File: config.mk
export PLATFORM = ihp-sg13g2
export DESIGN_NAME = conv_sched
export DESIGN_NICKNAME = d
export VERILOG_FILES = /design/src/rtl/conv_sched.sv
export SDC_FILE = /design/constraint.sdc
export NUM_CORES = 1
export LEC_CHECK = 0
export ABC_CLOCK_PERIOD_IN_PS = 3600
export BUFFER_PORTS_ARGS = -buffer_cell sg13g2_buf_2
export CAP_MARGIN = 20
export CORE_ASPECT_RATIO = 1.1
export CORE_MARGIN = 30
export CORE_UTILIZATION = 50
export CTS_CLUSTER_DIAMETER = 50
export DETAILED_ROUTE_END_ITERATION = 8
export PLACE_DENSITY = 0.72
export SLEW_MARGIN = 20
export SYNTH_ARGS = -nofsm -noshare
export SYNTH_HDL_FRONTEND = slang
export SYNTH_SLANG_ARGS = --single-unit
File: constraint.sdc
create_clock -name Clk -period 3.6 [get_ports Clk]
set_input_delay 0.72 -clock Clk [delete_from_list [all_inputs] [get_ports Clk]]
set_output_delay 0.72 -clock Clk [all_outputs]
set_load 0.01 [all_outputs]
File: src/rtl/conv_sched.sv
// rtl/conv_sched.sv - layer scheduler issuing per-group convolution instructions
module conv_sched #(
  parameter int AddrWidth    = 32,
  parameter int PictWidth    = 9,
  parameter int GroupWidth   = 8,
  parameter int KernelSize   = 9,
  parameter int InputDim     = 4,
  parameter int TimeoutWidth = 20
) (
  input  logic                  Clk,
  input  logic                  Rst_n,
  input  logic                  cmd_valid,
  output logic                  cmd_ready,
  input  logic [AddrWidth-1:0]  cmd_weight_base,
  input  logic [AddrWidth-1:0]  cmd_data_base,
  input  logic [PictWidth-1:0]  cmd_pict_size,
  input  logic [GroupWidth-1:0] cmd_groups,
  input  logic                  conv_finish_in,
  output logic [AddrWidth-1:0]  weight_addr0_out,
  output logic [AddrWidth-1:0]  weight_addr1_out,
  output logic [AddrWidth-1:0]  weight_addr2_out,
  output logic [AddrWidth-1:0]  weight_addr3_out,
  output logic [AddrWidth-1:0]  data_addr0_out,
  output logic [AddrWidth-1:0]  data_addr1_out,
  output logic [AddrWidth-1:0]  data_addr2_out,
  output logic [AddrWidth-1:0]  data_addr3_out,
  output logic [PictWidth-1:0]  pict_size_out,
  output logic                  conv_first_out,
  output logic                  conv_last_out,
  output logic                  inst_tag_out,
  output logic                  busy,
  output logic                  done,
  output logic                  err
);

  typedef enum logic [2:0] {
    S_IDLE, S_SETUP, S_ISSUE, S_WAIT, S_NEXT, S_DONE
  } state_t;

  state_t                  state_q, state_d;
  logic [AddrWidth-1:0]    w_ptr_q, w_ptr_d;
  logic [AddrWidth-1:0]    d_ptr_q, d_ptr_d;
  logic [AddrWidth-1:0]    plane_q, plane_d;
  logic [GroupWidth-1:0]   grp_q, grp_d;
  logic [GroupWidth-1:0]   groups_q, groups_d;
  logic [PictWidth-1:0]    pict_q, pict_d;
  logic [TimeoutWidth-1:0] wdog_q, wdog_d;
  logic                    fin_prev_q, fin_prev_d;
  logic                    err_q, err_d;
  logic                    tag_q, tag_d;
  logic [AddrWidth-1:0]    waddr_q [4];
  logic [AddrWidth-1:0]    waddr_d [4];
  logic [AddrWidth-1:0]    daddr_q [4];
  logic [AddrWidth-1:0]    daddr_d [4];
  logic [PictWidth-1:0]    pict_out_q, pict_out_d;
  logic                    first_q, first_d;
  logic                    last_q, last_d;

  logic [TimeoutWidth-1:0] wdog_inc;
  logic                    last_grp;
  logic                    fin_rise;

  assign wdog_inc = wdog_q + TimeoutWidth'(1);
  assign last_grp = (grp_q == groups_q - GroupWidth'(1));
  assign fin_rise = conv_finish_in & ~fin_prev_q;

  // Next-state and datapath: one instruction per ISSUE, advance only on a finish rising edge
  always_comb begin
    state_d    = state_q;
    w_ptr_d    = w_ptr_q;
    d_ptr_d    = d_ptr_q;
    plane_d    = plane_q;
    grp_d      = grp_q;
    groups_d   = groups_q;
    pict_d     = pict_q;
    wdog_d     = wdog_q;
    fin_prev_d = conv_finish_in;
    err_d      = err_q;
    tag_d      = tag_q;
    waddr_d    = waddr_q;
    daddr_d    = daddr_q;
    pict_out_d = pict_out_q;
    first_d    = first_q;
    last_d     = last_q;
    case (state_q)
      S_IDLE: begin
        if (cmd_valid) begin
          w_ptr_d  = cmd_weight_base;
          d_ptr_d  = cmd_data_base;
          pict_d   = cmd_pict_size;
          groups_d = cmd_groups;
          grp_d    = '0;
          err_d    = 1'b0;
          state_d  = S_SETUP;
        end
      end
      S_SETUP: begin
        plane_d = AddrWidth'(pict_q) * AddrWidth'(pict_q);
        grp_d   = '0;
        if (groups_q == '0) begin
          err_d   = 1'b1;
          state_d = S_DONE;
        end else begin
          state_d = S_ISSUE;
        end
      end
      S_ISSUE: begin
        for (int n = 0; n < 4; n++) begin
          waddr_d[n] = w_ptr_q + AddrWidth'(n * KernelSize);
          daddr_d[n] = d_ptr_q + AddrWidth'(n) * plane_q;
        end
        first_d    = (grp_q == '0);
        last_d     = last_grp;
        pict_out_d = pict_q;
        tag_d      = ~tag_q;
        wdog_d     = '0;
        state_d    = S_WAIT;
      end
      S_WAIT: begin
        if (fin_rise) begin
          state_d = S_NEXT;
        end else if (wdog_inc == '1) begin
          err_d   = 1'b1;
          state_d = S_DONE;
        end else begin
          wdog_d = wdog_inc;
        end
      end
      S_NEXT: begin
        if (last_grp) begin
          state_d = S_DONE;
        end else begin
          grp_d   = grp_q + GroupWidth'(1);
          w_ptr_d = w_ptr_q + AddrWidth'(KernelSize * InputDim);
          d_ptr_d = d_ptr_q + AddrWidth'(InputDim) * plane_q;
          state_d = S_ISSUE;
        end
      end
      S_DONE: state_d = S_IDLE;
      default: state_d = S_IDLE;
    endcase
  end

  // State and output registers; reset aborts any layer and clears the tag
  always_ff @(posedge Clk or negedge Rst_n) begin
    if (!Rst_n) begin
      state_q    <= S_IDLE;
      w_ptr_q    <= '0;
      d_ptr_q    <= '0;
      plane_q    <= '0;
      grp_q      <= '0;
      groups_q   <= '0;
      pict_q     <= '0;
      wdog_q     <= '0;
      fin_prev_q <= 1'b0;
      err_q      <= 1'b0;
      tag_q      <= 1'b0;
      for (int n = 0; n < 4; n++) begin
        waddr_q[n] <= '0;
        daddr_q[n] <= '0;
      end
      pict_out_q <= '0;
      first_q    <= 1'b0;
      last_q     <= 1'b0;
    end else begin
      state_q    <= state_d;
      w_ptr_q    <= w_ptr_d;
      d_ptr_q    <= d_ptr_d;
      plane_q    <= plane_d;
      grp_q      <= grp_d;
      groups_q   <= groups_d;
      pict_q     <= pict_d;
      wdog_q     <= wdog_d;
      fin_prev_q <= fin_prev_d;
      err_q      <= err_d;
      tag_q      <= tag_d;
      waddr_q    <= waddr_d;
      daddr_q    <= daddr_d;
      pict_out_q <= pict_out_d;
      first_q    <= first_d;
      last_q     <= last_d;
    end
  end

  assign cmd_ready        = (state_q == S_IDLE);
  assign busy             = (state_q != S_IDLE);
  assign done             = (state_q == S_DONE);
  assign err              = err_q;
  assign inst_tag_out     = tag_q;
  assign weight_addr0_out = waddr_q[0];
  assign weight_addr1_out = waddr_q[1];
  assign weight_addr2_out = waddr_q[2];
  assign weight_addr3_out = waddr_q[3];
  assign data_addr0_out   = daddr_q[0];
  assign data_addr1_out   = daddr_q[1];
  assign data_addr2_out   = daddr_q[2];
  assign data_addr3_out   = daddr_q[3];
  assign pict_size_out    = pict_out_q;
  assign conv_first_out   = first_q;
  assign conv_last_out    = last_q;

endmodule

==> results of run 1 <==
-- final cells by class --
cell class	count	area, sq um	area share [%]
clock buffer	115	4980	9.39
clock inverter	19	136	0.257
inverter	84	459	0.866
multi-input combinational	2280	22400	42.3
sequential	395	19400	36.5
timing repair buffer	689	5660	10.7
-- cells in the mapped netlist (all sizes together) --
cell / number / area share (%)
mux2: 62 / 2.5
or4: 3 / 0.096
and2: 53 / 1.1
a221oi: 35 / 1.1
xor2: 105 / 3.4
a22oi: 63 / 1.5
nor3: 64 / 1.3
nand2: 472 / 7.6
nor4: 19 / 0.50
xnor2: 198 / 6.3
or2: 27 / 0.54
nor2: 223 / 3.7
nand2b: 43 / 0.86
nor2b: 30 / 0.60
or3: 1 / 0.028
a21o: 51 / 1.4
and3: 14 / 0.39
buf: 381 / 6.8
nand4: 23 / 0.55
nand3b: 4 / 0.11
a21oi: 178 / 3.6
inv: 84 / 1.0
nand3: 103 / 2.1
dfrbpq: 395 / 43
o21ai: 502 / 10
and4: 7 / 0.22
-- per-stage QoR --
step / cell area (sq um) / total power [W] / hold slack, ns / instances / util, %
2_1_floorplan: 45300 / 0.0184 / 0.272 / 3140 / -
3_3_place_gp: 47900 / 0.0217 / 0.270 / 3448 / 53.3
3_5_place_dp: 47900 / 0.0221 / 0.275 / 3448 / 53.3
4_1_cts: 53000 / 0.0283 / 0.282 / 3582 / 59.0
5_1_grt: 53000 / 0.0300 / 0.291 / 3582 / 59.0
6_report: 53000 / 0.0284 / 0.278 / 3582 / 59.0
-- power breakdown --
group,switching [W],internal [W]
Combinational,0.00759,0.00469
Sequential,0.00114,0.00886
Clock,0.00172,0.00443
Total,0.0105,0.0180
-- worst paths after layout --
path	startpoint	end	slack (ns)
max	d_ptr_q[4]	data_addr3_out[21]	0.32
min	data_addr2_out[27]	data_addr2_out[27]	0.28
max reg2reg	d_ptr_q[4]	data_addr3_out[21]	0.32
min reg2reg	data_addr2_out[27]	data_addr2_out[27]	0.28
max in group asynchronous	Rst_n	weight_addr0_out[18]	1.90
min in group asynchronous	Rst_n	data_addr1_out[29]	0.83
-- routing by layer --
metal	vias up	GRT usage (%)	routed length (um)
Metal1	11620	-	-
Metal2	11135	25.0	52600
Metal3	906	19.5	56600
Metal4	18	0.113	4850
Metal5	-	0	103
-- critical path: cells and delay by family, from the launching register on --
family          cells  cell delay [ns]
compound gates     11             2.25
simple gates        2             0.17
flops               1             0.23
xor+xnor            2             0.31
buf+inv             1             0.19
-- what timing repair did --
action / CTS / global route
hold buffers: 0 / 0
gates resized for setup: 0 / 1
endpoints found under the setup margin: 0 / 1
-- state kept, by name, summed over array words and instances, names as in the netlist --
register / cells
weight_addr2_out: 31
weight_addr1_out: 32
conv_first_out: 1
weight_addr0_out: 32
wdog_q: 20
w_ptr_q: 32
grp_q: 8
data_addr2_out: 31
pict_size_out: 9
groups_q: 8
pict_q: 9
weight_addr3_out: 31
data_addr0_out: 32
data_addr3_out: 31
inst_tag_out: 1
data_addr1_out: 32
fin_prev_q: 1
conv_last_out: 1
err: 1
plane_q: 17
state_q: 3
d_ptr_q: 32
-- logic make-up (layout without fill, tap and decap cells) --
family / Yosys count / count (layout) / share of synthesized area (%)
xor gates and xnor gates: 303 / 303 / 9.71
and+or+nand+nor: 1086 / 1086 / 19.6
muxes: 62 / 62 / 2.48
AOI/OAI and AO/OA: 829 / 829 / 17.7
buffers and inverters: 465 / 907 / 7.80
DFF: 395 / 395 / 42.7
==> summary.txt, run 1 <==
Run status
  – Status: finished, violations left
  – Failing checks: max-fanout violations

Route
  – Drt pass-1 iters: 7
  – Detailed-route vias per instance: ~6.6
  – Final antenna-violating net count: 0
  – Iteration-0 DRC Markers: 1607
  – DRT Wirelength: roughly 110 mm
  – Detailed-route DRC error count: 0
  – DR WL/cell: 31.9 um
  – Vias: 23.7k

Worst setup path
  – Worst stage delay on the critical path: 0.38 ns
  – Kind of start point of the critical path: flip-flop
  – Setup CP Type: flip-flop to flip-flop
  – Slowest CP cell: a221oi_1
  – Critical Path, Cell by Cell: xnor2_1 -> a21o_1 -> a221oi_1 -> o21ai_1 -> a221oi_1 -> a21o_2 -> a221oi_1 -> o21ai_1 -> o21ai_1 -> a221oi_1 -> nand2_1 -> a21o_1 -> buf_2 -> nand2_2 -> xor2_1 -> o21ai_1
  – Reg2reg path depth: 16
  – Worst Path Required: 3.80 ns
  – Max FO, Critical Path: 8
  – Worst Path Arrival: roughly 3.5 ns
  – Worst setup EP type: flip-flop

Floorplanning
  – Tap Count: 0
  – Initial core utilization: 50.4%
  – Core ar.: 0.0899 sq mm
  – IO Count: 357
  – # rows: 83
  – Die ar.: 0.130 sq mm
  – Die Ht: ~380 um
  – Die Wd: 347 um

Cells and area
  – Share of layout cells above drive strength 1: ~14%
  – Fill cell count: between 4k and 5k
  – Final net count: 3617
  – Antenna diodes: 0
  – Most common cell after layout, fill and taps aside: o21ai_1
  – P&R area growth vs syn: 17.0%
  – Most frequent cells in the layout: o21ai_1, nand2_1, dfrbpq_1

Clock tree
  – Clk Latency, worst-skew pair: 0.33 ns
  – CTS tree: done
  – Num CTS Buffers: 82
  – # H-tree levels: 4
  – Post-CTS Repair Setup Buffers: 0
  – CTS max path bufs: 3
  – Clock Pin Slew Worst Setup and Hold Paths: roughly 0.020 ns
  – Root buf cell: buf_16
  – Clock sinks: approximately 400

Min path
  – Hold path depth: 2
  – Hold/Removal Path Class: flip-flop to flip-flop

STA
  – Fin worst setup slack: 0.318 ns
  – Relative max-transition margin: 78.3%
  – Slew @ Worst Pin: 0.545 ns
  – Hold Vio Cnt, Final: 0
  – Layout Skew: 0.0144 ns
  – Setup TNS: 0 ns
  – RSZ-0062 raised after global routing: false
  – Max Freq: 305 MHz
  – Max-fanout violation count: 1
  – # setup viols final: 0
  – Final period util: 91.2%
  – Max-slew violations: 0
  – Minimum clock period: 3.28 ns

Global route
  – Largest net degree at the start of global routing: 17
  – First-pass GRT wire length: 170 mm
  – Grt ovf: 0
  – Initial antenna violation count: 0
  – Vias in the first global route: 22.9k
  – Gr usage total: 11.0%

Yosys
  – Synthesized Nets: between 3k and 4k
  – FF+latch count, synth: 395
  – Sequential-to-total area share from yosys stat: 42.7%
  – Yosys warning total: 1
  – Mean Syn Cell Area: about 14 sq um
  – Syn Std Cell Area: roughly 0.045 sq mm
  – Synth Instances: 3140
  – Synth cell types: 37

Pwr
  – Pwr/cell area: 536 mW/mm^2
  – VDD IR max: between 10 and 15 mV
  – Leak pwr: 2690 nW

Place
  – Final GP Congestion: 0.617
  – DP Wirelength: 92.0 mm
  – PortBufs: 356
  – Dpl ws: between 0.2 and 0.25 ns

Run
  – Max_cap viols: 0
(Power assumes the default switching activity.)
==> run 2, diff against run 1 <==
- MAX_ROUTING_LAYER: unset -> Metal4
==> summary.txt, run 2 (synthesis results as in run 1) <==
Clock tree
  – Root buf cell: buf_16 (unchanged)
  – CTS tree: done (unchanged)
  – Clock sinks: 395 (unchanged)
  – Post-CTS Repair Setup Buffers: 0 (unchanged)
  – Num CTS Buffers: 82 (unchanged)
  – CTS max path bufs: 3 (unchanged)
  – Clock Pin Slew Worst Setup and Hold Paths: 0.02 ns (about the same)
  – Post-CTS Hold Buffers: 0 (unchanged)
  – # H-tree levels: 4 (unchanged)
  – Post-CTS sizing: 0 (unchanged)
  – Clk Latency, worst-skew pair: 0.33 ns (about the same)

Floorplanning
  – Die Wd: 347 um (unchanged)
  – # rows: 83 (unchanged)
  – Core ar.: 0.0899 sq mm (unchanged)
  – Initial core utilization: 50.4% (unchanged)
  – Die ar.: 0.130 sq mm (unchanged)
  – Die Ht: 376 um (unchanged)
  – Tap Count: 0 (unchanged)
  – IO Count: 357 (unchanged)

STA
  – Final period util: 90.3% (was 91.2%)
  – Setup TNS: 0 ns (unchanged)
  – Hold Vio Cnt, Final: 0 (unchanged)
  – Max-slew violations: 0 (unchanged)
  – Minimum clock period: 3.25 ns (was 3.28 ns)
  – Max-fanout violation count: 1 (unchanged)
  – Slew @ Worst Pin: 0.546 ns (was 0.545 ns)
  – Fin worst setup slack: 0.348 ns (was 0.318 ns)
  – Layout Skew: 0.0114 ns (was 0.0144 ns)
  – # setup viols final: 0 (unchanged)
  – Relative max-transition margin: 78.2% (was 78.3%)
  – RSZ-0062 raised after global routing: false (unchanged)
  – Max Freq: 307 MHz (was 305 MHz)

Route
  – Iteration-0 DRC Markers: 1689 (was 1607)
  – Detailed-route DRC error count: 0 (unchanged)
  – Drt pass-1 iters: 5 (was 7)
  – DRT Wirelength: 114 mm (about the same)
  – Vias: 23.6k (was 23.7k)
  – Final antenna-violating net count: 0 (unchanged)
  – DR WL/cell: 31.9 um (about the same)
  – Detailed-route vias per instance: 6.58 (was 6.61)

Run status
  – Status: finished, violations left (unchanged)
  – Failing checks: max-fanout violations (unchanged)

Pwr
  – Psw: 0.0104 W (was 0.0105 W)
  – Seq pwr share: 35.2% (about the same)
  – Pint: 0.0180 W (unchanged)
  – Pwr/cell area: 536 mW/mm^2 (about the same)
  – Sw frac: 36.7% (was 36.8%)
  – Total power: 0.0284 W (about the same)
  – Part of the power in the clock network: 21.7% (was 21.6%)
  – Leak pwr: 2690 nW (unchanged)
  – VDD IR max: 13.5 mV (was 13.4 mV)
  – Combinational Power Share: 43.1% (was 43.2%)

Worst setup path
  – R2R Setup Slk: 0.35 ns (was 0.32 ns)
  – R2r startpoint: d_ptr_q[4] (unchanged)
  – Kind of start point of the critical path: flip-flop (unchanged)
  – Slowest CP cell: a221oi_1 (unchanged)
  – Reg2reg path depth: 16 (unchanged)
  – Worst stage delay on the critical path: 0.36 ns (was 0.38 ns)
  – Max FO, Critical Path: 8 (unchanged)
  – Critical R2R Capture: data_addr3_out[21] (unchanged)
  – Worst setup EP type: flip-flop (unchanged)
  – Critical Path, Cell by Cell: xnor2_1 -> a21o_1 -> a221oi_1 -> o21ai_1 -> a221oi_1 -> a21o_2 -> a221oi_1 -> o21ai_1 -> o21ai_1 -> a221oi_1 -> nand2_1 -> a21o_1 -> buf_2 -> nand2_2 -> xor2_1 -> o21ai_1 (unchanged)
  – Setup CP Type: flip-flop to flip-flop (unchanged)
  – CP Capture Point: data_addr3_out[21] (unchanged)
  – Worst Path Arrival: 3.45 ns (was 3.48 ns)
  – Worst Path Required: 3.80 ns (about the same)
  – Critical Path Start: d_ptr_q[4] (unchanged)

Global route
  – Gr usage total: 15.2% (was 11.0%)
  – Largest net degree at the start of global routing: 17 (unchanged)
  – Grt ovf: 0 (unchanged)
  – Vias in the first global route: 23.0k (was 22.9k)
  – First-pass GRT wire length: 171 mm (was 170 mm)
  – Initial antenna violation count: 0 (unchanged)

Place
  – DP Wirelength: 92.0 mm (unchanged)
  – Dpl ws: 0.232 ns (unchanged)
  – Final GP Congestion: 0.777 (was 0.617)
  – Post-placement cell area: 0.0479 sq mm (unchanged)
  – PortBufs: 356 (unchanged)

Run
  – Max_cap viols: 0 (unchanged)

Cells and area
  – Final net count: 3617 (unchanged)
  – Share of layout cells above drive strength 1: 14.4% (unchanged)
  – Antenna diodes: 0 (unchanged)
  – Post-route cell area: 0.0530 sq mm (unchanged)
  – Most common cell after layout, fill and taps aside: o21ai_1 (unchanged)
  – P&R area growth vs syn: 17.0% (unchanged)
  – Most frequent cells in the layout: o21ai_1, nand2_1, dfrbpq_1 (unchanged)

Min path
  – Hold/Removal Path Class: flip-flop to flip-flop (unchanged)
## run 2: how the worst min path moves through the flow
stage          cells past startpoint               start            endpoint  slack, ns
6_report                           2   data_addr1_out[4]   data_addr1_out[4]       0.28
5_1_grt                            2   data_addr1_out[4]   data_addr1_out[4]       0.29
4_1_cts                            2  data_addr2_out[27]  data_addr2_out[27]       0.28
3_5_place_dp                       2   data_addr1_out[4]   data_addr1_out[4]       0.28
3_3_place_gp                       2   data_addr1_out[3]   data_addr1_out[3]       0.27
2_1_floorplan                      1          wdog_q[15]          wdog_q[15]       0.27
## run 2: area by class of cell
type                       count  area [sq um]
fill                        4689         36900
timing repair buffer         689          5660
clock buffer                 115          4980
inverter                      84           459
multi-input combinational   2280         22400
clock inverter                19           136
sequential                   395         19400
## run 2: power by group through the flow
| stage | combinational (W) | sequential, W | clock, W |
|---|---|---|---|
| finish | 0.0123 | 0.0100 | 0.00615 |
| floorplan | 0.00875 | 0.00962 | 0 |
| CTS | 0.0122 | 0.00999 | 0.00616 |
| global placement | 0.0118 | 0.00995 | 0 |
| detailed placement | 0.0121 | 0.0100 | 0 |
| global route | 0.0135 | 0.0102 | 0.00636 |
## run 2: per-layer routing
metal | track usage [%] | vias up | wire length, um
Metal5 | - | - | 0
Metal3 | 19.4 | 901 | 56700
Metal2 | 25.0 | 11057 | 52300
Metal1 | - | 11617 | -
Metal4 | 0.113 | 0 | 5250
## run 2: per-stage QoR
stage	hold slack [ns]	cells	utilization, %
final	0.279	3582	59.0
after global routing	0.291	3582	59.0
after CTS	0.282	3582	59.0
after detailed placement	0.275	3448	53.3
after global placement	0.270	3448	53.3
after floorplan	0.272	3140	-
## run 2: worst max-delay path, delay by kind of cell (launching register included)
| kind | cells | cell delay [ns] |
|---|---|---|
| and+or+nand+nor | 2 | 0.17 |
| xor gates and xnor gates | 2 | 0.31 |
| DFF | 1 | 0.23 |
| buffers and inverters | 1 | 0.19 |
| AOI/OAI and AO/OA | 11 | 2.22 |
==> run 3, diff against run 2 <==
- ABC_CLOCK_PERIOD_IN_PS: 3600 -> 4200
- clock period: 3.6 -> 4.2 ns (I/O delays scaled with it)
==> summary.txt, run 3 (synthesis results as in run 1) <==
Route
  – DR WL Metal3: 57.2 mm (was 56.7 mm)
  – Highest routed layer: Metal4 (unchanged)
  – Drt pass-1 iters: 5 (unchanged)
  – Detailed-route vias per instance: 6.59 (was 6.58)
  – Detailed-route DRC error count: 0 (unchanged)
  – DRT Wirelength: 114 mm (about the same)
  – Wire length on Metal4: 5.01 mm (was 5.25 mm)
  – DR WL/cell: 31.9 um (about the same)
  – Iteration-0 DRC Markers: 1630 (was 1689)
  – Vias: 23.7k (was 23.6k)
  – Final antenna-violating net count: 0 (unchanged)
  – Wl on Metal2: 52.3 mm (about the same)

Min path
  – Hold path depth: 2 (unchanged)
  – Hold/Removal Path Class: flip-flop to flip-flop (unchanged)
  – Min-delay src: data_addr3_out[28] (was data_addr1_out[4])
  – Hold EP: data_addr3_out[28] (was data_addr1_out[4])

Cells and area
  – Most common cell after layout, fill and taps aside: o21ai_1 (unchanged)
  – Most frequent cells in the layout: o21ai_1, nand2_1, dfrbpq_1 (unchanged)
  – Antenna diodes: 0 (unchanged)
  – Share of layout cells above drive strength 1: 14.3% (was 14.4%)
  – P&R area growth vs syn: 16.7% (was 17.0%)
  – Final net count: 3619 (was 3617)

STA
  – Final period util: 86.9% (was 90.3%)
  – Relative max-transition margin: 75.7% (was 78.2%)
  – Max Freq: 274 MHz (was 307 MHz)
  – # setup viols final: 0 (unchanged)
  – RSZ-0062 raised after global routing: false (unchanged)
  – Max-fanout violation count: 1 (unchanged)
  – Max-slew violations: 0 (unchanged)
  – Fin worst setup slack: 0.551 ns (was 0.348 ns)
  – Layout Skew: 0.0119 ns (was 0.0114 ns)
  – Hold Vio Cnt, Final: 0 (unchanged)
  – Minimum clock period: 3.65 ns (was 3.25 ns)
  – Slew @ Worst Pin: 0.609 ns (was 0.546 ns)
  – Setup TNS: 0 ns (unchanged)

Worst setup path
  – Slowest CP cell: a221oi_1 (unchanged)
  – Worst stage delay on the critical path: 0.39 ns (was 0.36 ns)
  – R2R Setup Slk: 0.55 ns (was 0.35 ns)
  – Critical Path, Cell by Cell: xnor2_1 -> a21o_1 -> a221oi_1 -> o21ai_1 -> a221oi_1 -> a21o_2 -> a221oi_1 -> o21ai_1 -> o21ai_1 -> a221oi_1 -> nand2_1 -> a21o_1 -> buf_1 -> nand2_2 -> xor2_1 -> o21ai_1 (was xnor2_1 -> a21o_1 -> a221oi_1 -> o21ai_1 -> a221oi_1 -> a21o_2 -> a221oi_1 -> o21ai_1 -> o21ai_1 -> a221oi_1 -> nand2_1 -> a21o_1 -> buf_2 -> nand2_2 -> xor2_1 -> o21ai_1)
  – Kind of start point of the critical path: flip-flop (unchanged)
  – Max FO, Critical Path: 8 (unchanged)
  – Worst Path Arrival: 3.84 ns (was 3.45 ns)
  – R2r startpoint: d_ptr_q[4] (unchanged)
  – Worst Path Required: 4.40 ns (was 3.80 ns)
  – Worst setup EP type: flip-flop (unchanged)
  – Reg2reg path depth: 16 (unchanged)
  – Critical R2R Capture: data_addr3_out[21] (unchanged)
  – Setup CP Type: flip-flop to flip-flop (unchanged)

Floorplanning
  – Core ar.: 0.0899 sq mm (unchanged)
  – Initial core utilization: 50.4% (unchanged)
  – Die ar.: 0.130 sq mm (unchanged)
  – Tap Count: 0 (unchanged)
  – IO Count: 357 (unchanged)
  – # rows: 83 (unchanged)
  – Die Ht: 376 um (unchanged)
  – Die Wd: 347 um (unchanged)

Global route
  – Gr usage total: 15.2% (about the same)
  – Vias in the first global route: 22.9k (was 23.0k)
  – Largest net degree at the start of global routing: 17 (unchanged)
  – First-pass GRT wire length: 170 mm (was 171 mm)
  – Grt ovf: 0 (unchanged)
  – Initial antenna violation count: 0 (unchanged)

Pwr
  – Total power: 0.0242 W (was 0.0284 W)
  – Part of the power in the clock network: 21.1% (was 21.7%)
  – Pint: 0.0153 W (was 0.0180 W)
  – Psw: 0.00898 W (was 0.0104 W)
  – Sw frac: 37.0% (was 36.7%)
  – Seq pwr share: 35.3% (was 35.2%)
  – Combinational Power Share: 43.5% (was 43.1%)
  – VDD IR max: 12.4 mV (was 13.5 mV)
  – Leak pwr: 2690 nW (about the same)
  – Pwr/cell area: 458 mW/mm^2 (was 536 mW/mm^2)

Clock tree
  – Clk Latency, worst-skew pair: 0.33 ns (about the same)
  – Post-CTS Repair Setup Buffers: 0 (unchanged)
  – CTS tree: done (unchanged)
  – Num CTS Buffers: 82 (unchanged)
  – Post-CTS Hold Buffers: 0 (unchanged)
  – # H-tree levels: 4 (unchanged)
  – Root buf cell: buf_16 (unchanged)
  – Clock Pin Slew Worst Setup and Hold Paths: 0.02 ns (about the same)
  – Post-CTS sizing: 0 (unchanged)
  – CTS max path bufs: 3 (unchanged)
  – Clock sinks: 395 (unchanged)

Place
  – DP Wirelength: 92.1 mm (was 92.0 mm)
  – Dpl ws: 0.624 ns (was 0.232 ns)
  – Final GP Congestion: 0.780 (was 0.777)
  – PortBufs: 356 (unchanged)

Run status
  – Status: finished, violations left (unchanged)
  – Failing checks: max-fanout violations (unchanged)

Run
  – Max_cap viols: 0 (unchanged)
==> run 3: changes by cell type in the layout (fill, tap and decap cells not counted), sizes merged <==
cell	previous run	this run
inv	103	115
buf	804	799
==> run 3: per-layer routing <==
metal   vias up  GRT usage, %
Metal1    11645             -
Metal2    11102          25.0
Metal3      907          19.5
Metal4        0         0.135
Metal5        -             -
==> run 3: worst max-delay path by stage <==
stage,startpoint,endpoint,slack (ns),depth (start not counted)
6_report,d_ptr_q[4],data_addr3_out[21],0.55,16
5_1_grt,d_ptr_q[4],data_addr3_out[21],0.29,16
4_1_cts,d_ptr_q[4],data_addr3_out[21],0.60,16
3_5_place_dp,d_ptr_q[4],data_addr3_out[20],0.62,15
3_3_place_gp,d_ptr_q[4],data_addr3_out[21],0.75,16
2_1_floorplan,d_ptr_q[4],data_addr3_out[23],1.66,22
==> run 3: worst max-delay path, delay by kind of cell, from the launching register on <==
family	cells	cell delay [ns]
AOI/OAI and AO/OA	11	2.49
xor gates and xnor gates	2	0.36
DFF	1	0.26
buffers and inverters	1	0.24
and+or+nand+nor	2	0.18
==> run 3: power by group through the flow <==
stage / Clock, W / Combinational [W] / Sequential (W)
global placement: 0 / 0.0101 / 0.00852
global route: 0.00530 / 0.0116 / 0.00871
floorplan: 0 / 0.00750 / 0.00825
CTS: 0.00514 / 0.0105 / 0.00855
detailed placement: 0 / 0.0104 / 0.00857
finish: 0.00512 / 0.0106 / 0.00856
==> run 3: cell type report <==
class | instances | area (sq um)
Multi-Input combinational cell | 2280 | 22400
Inverter | 84 | 459
Timing Repair Buffer | 691 | 5670
Clock inverter | 31 | 234
Sequential cell | 395 | 19400
Fill cell | 4740 | 37000
Clock buffer | 108 | 4750
==> run 3: per-stage QoR <==
step | instance area (sq um) | util [%] | hold slack, ns | instances
2_1_floorplan | 45300 | - | 0.272 | 3140
3_3_place_gp | 47900 | 53.3 | 0.269 | 3450
3_5_place_dp | 47900 | 53.3 | 0.275 | 3450
4_1_cts | 52900 | 58.8 | 0.282 | 3589
5_1_grt | 52900 | 58.8 | 0.295 | 3589
6_report | 52900 | 58.8 | 0.280 | 3589
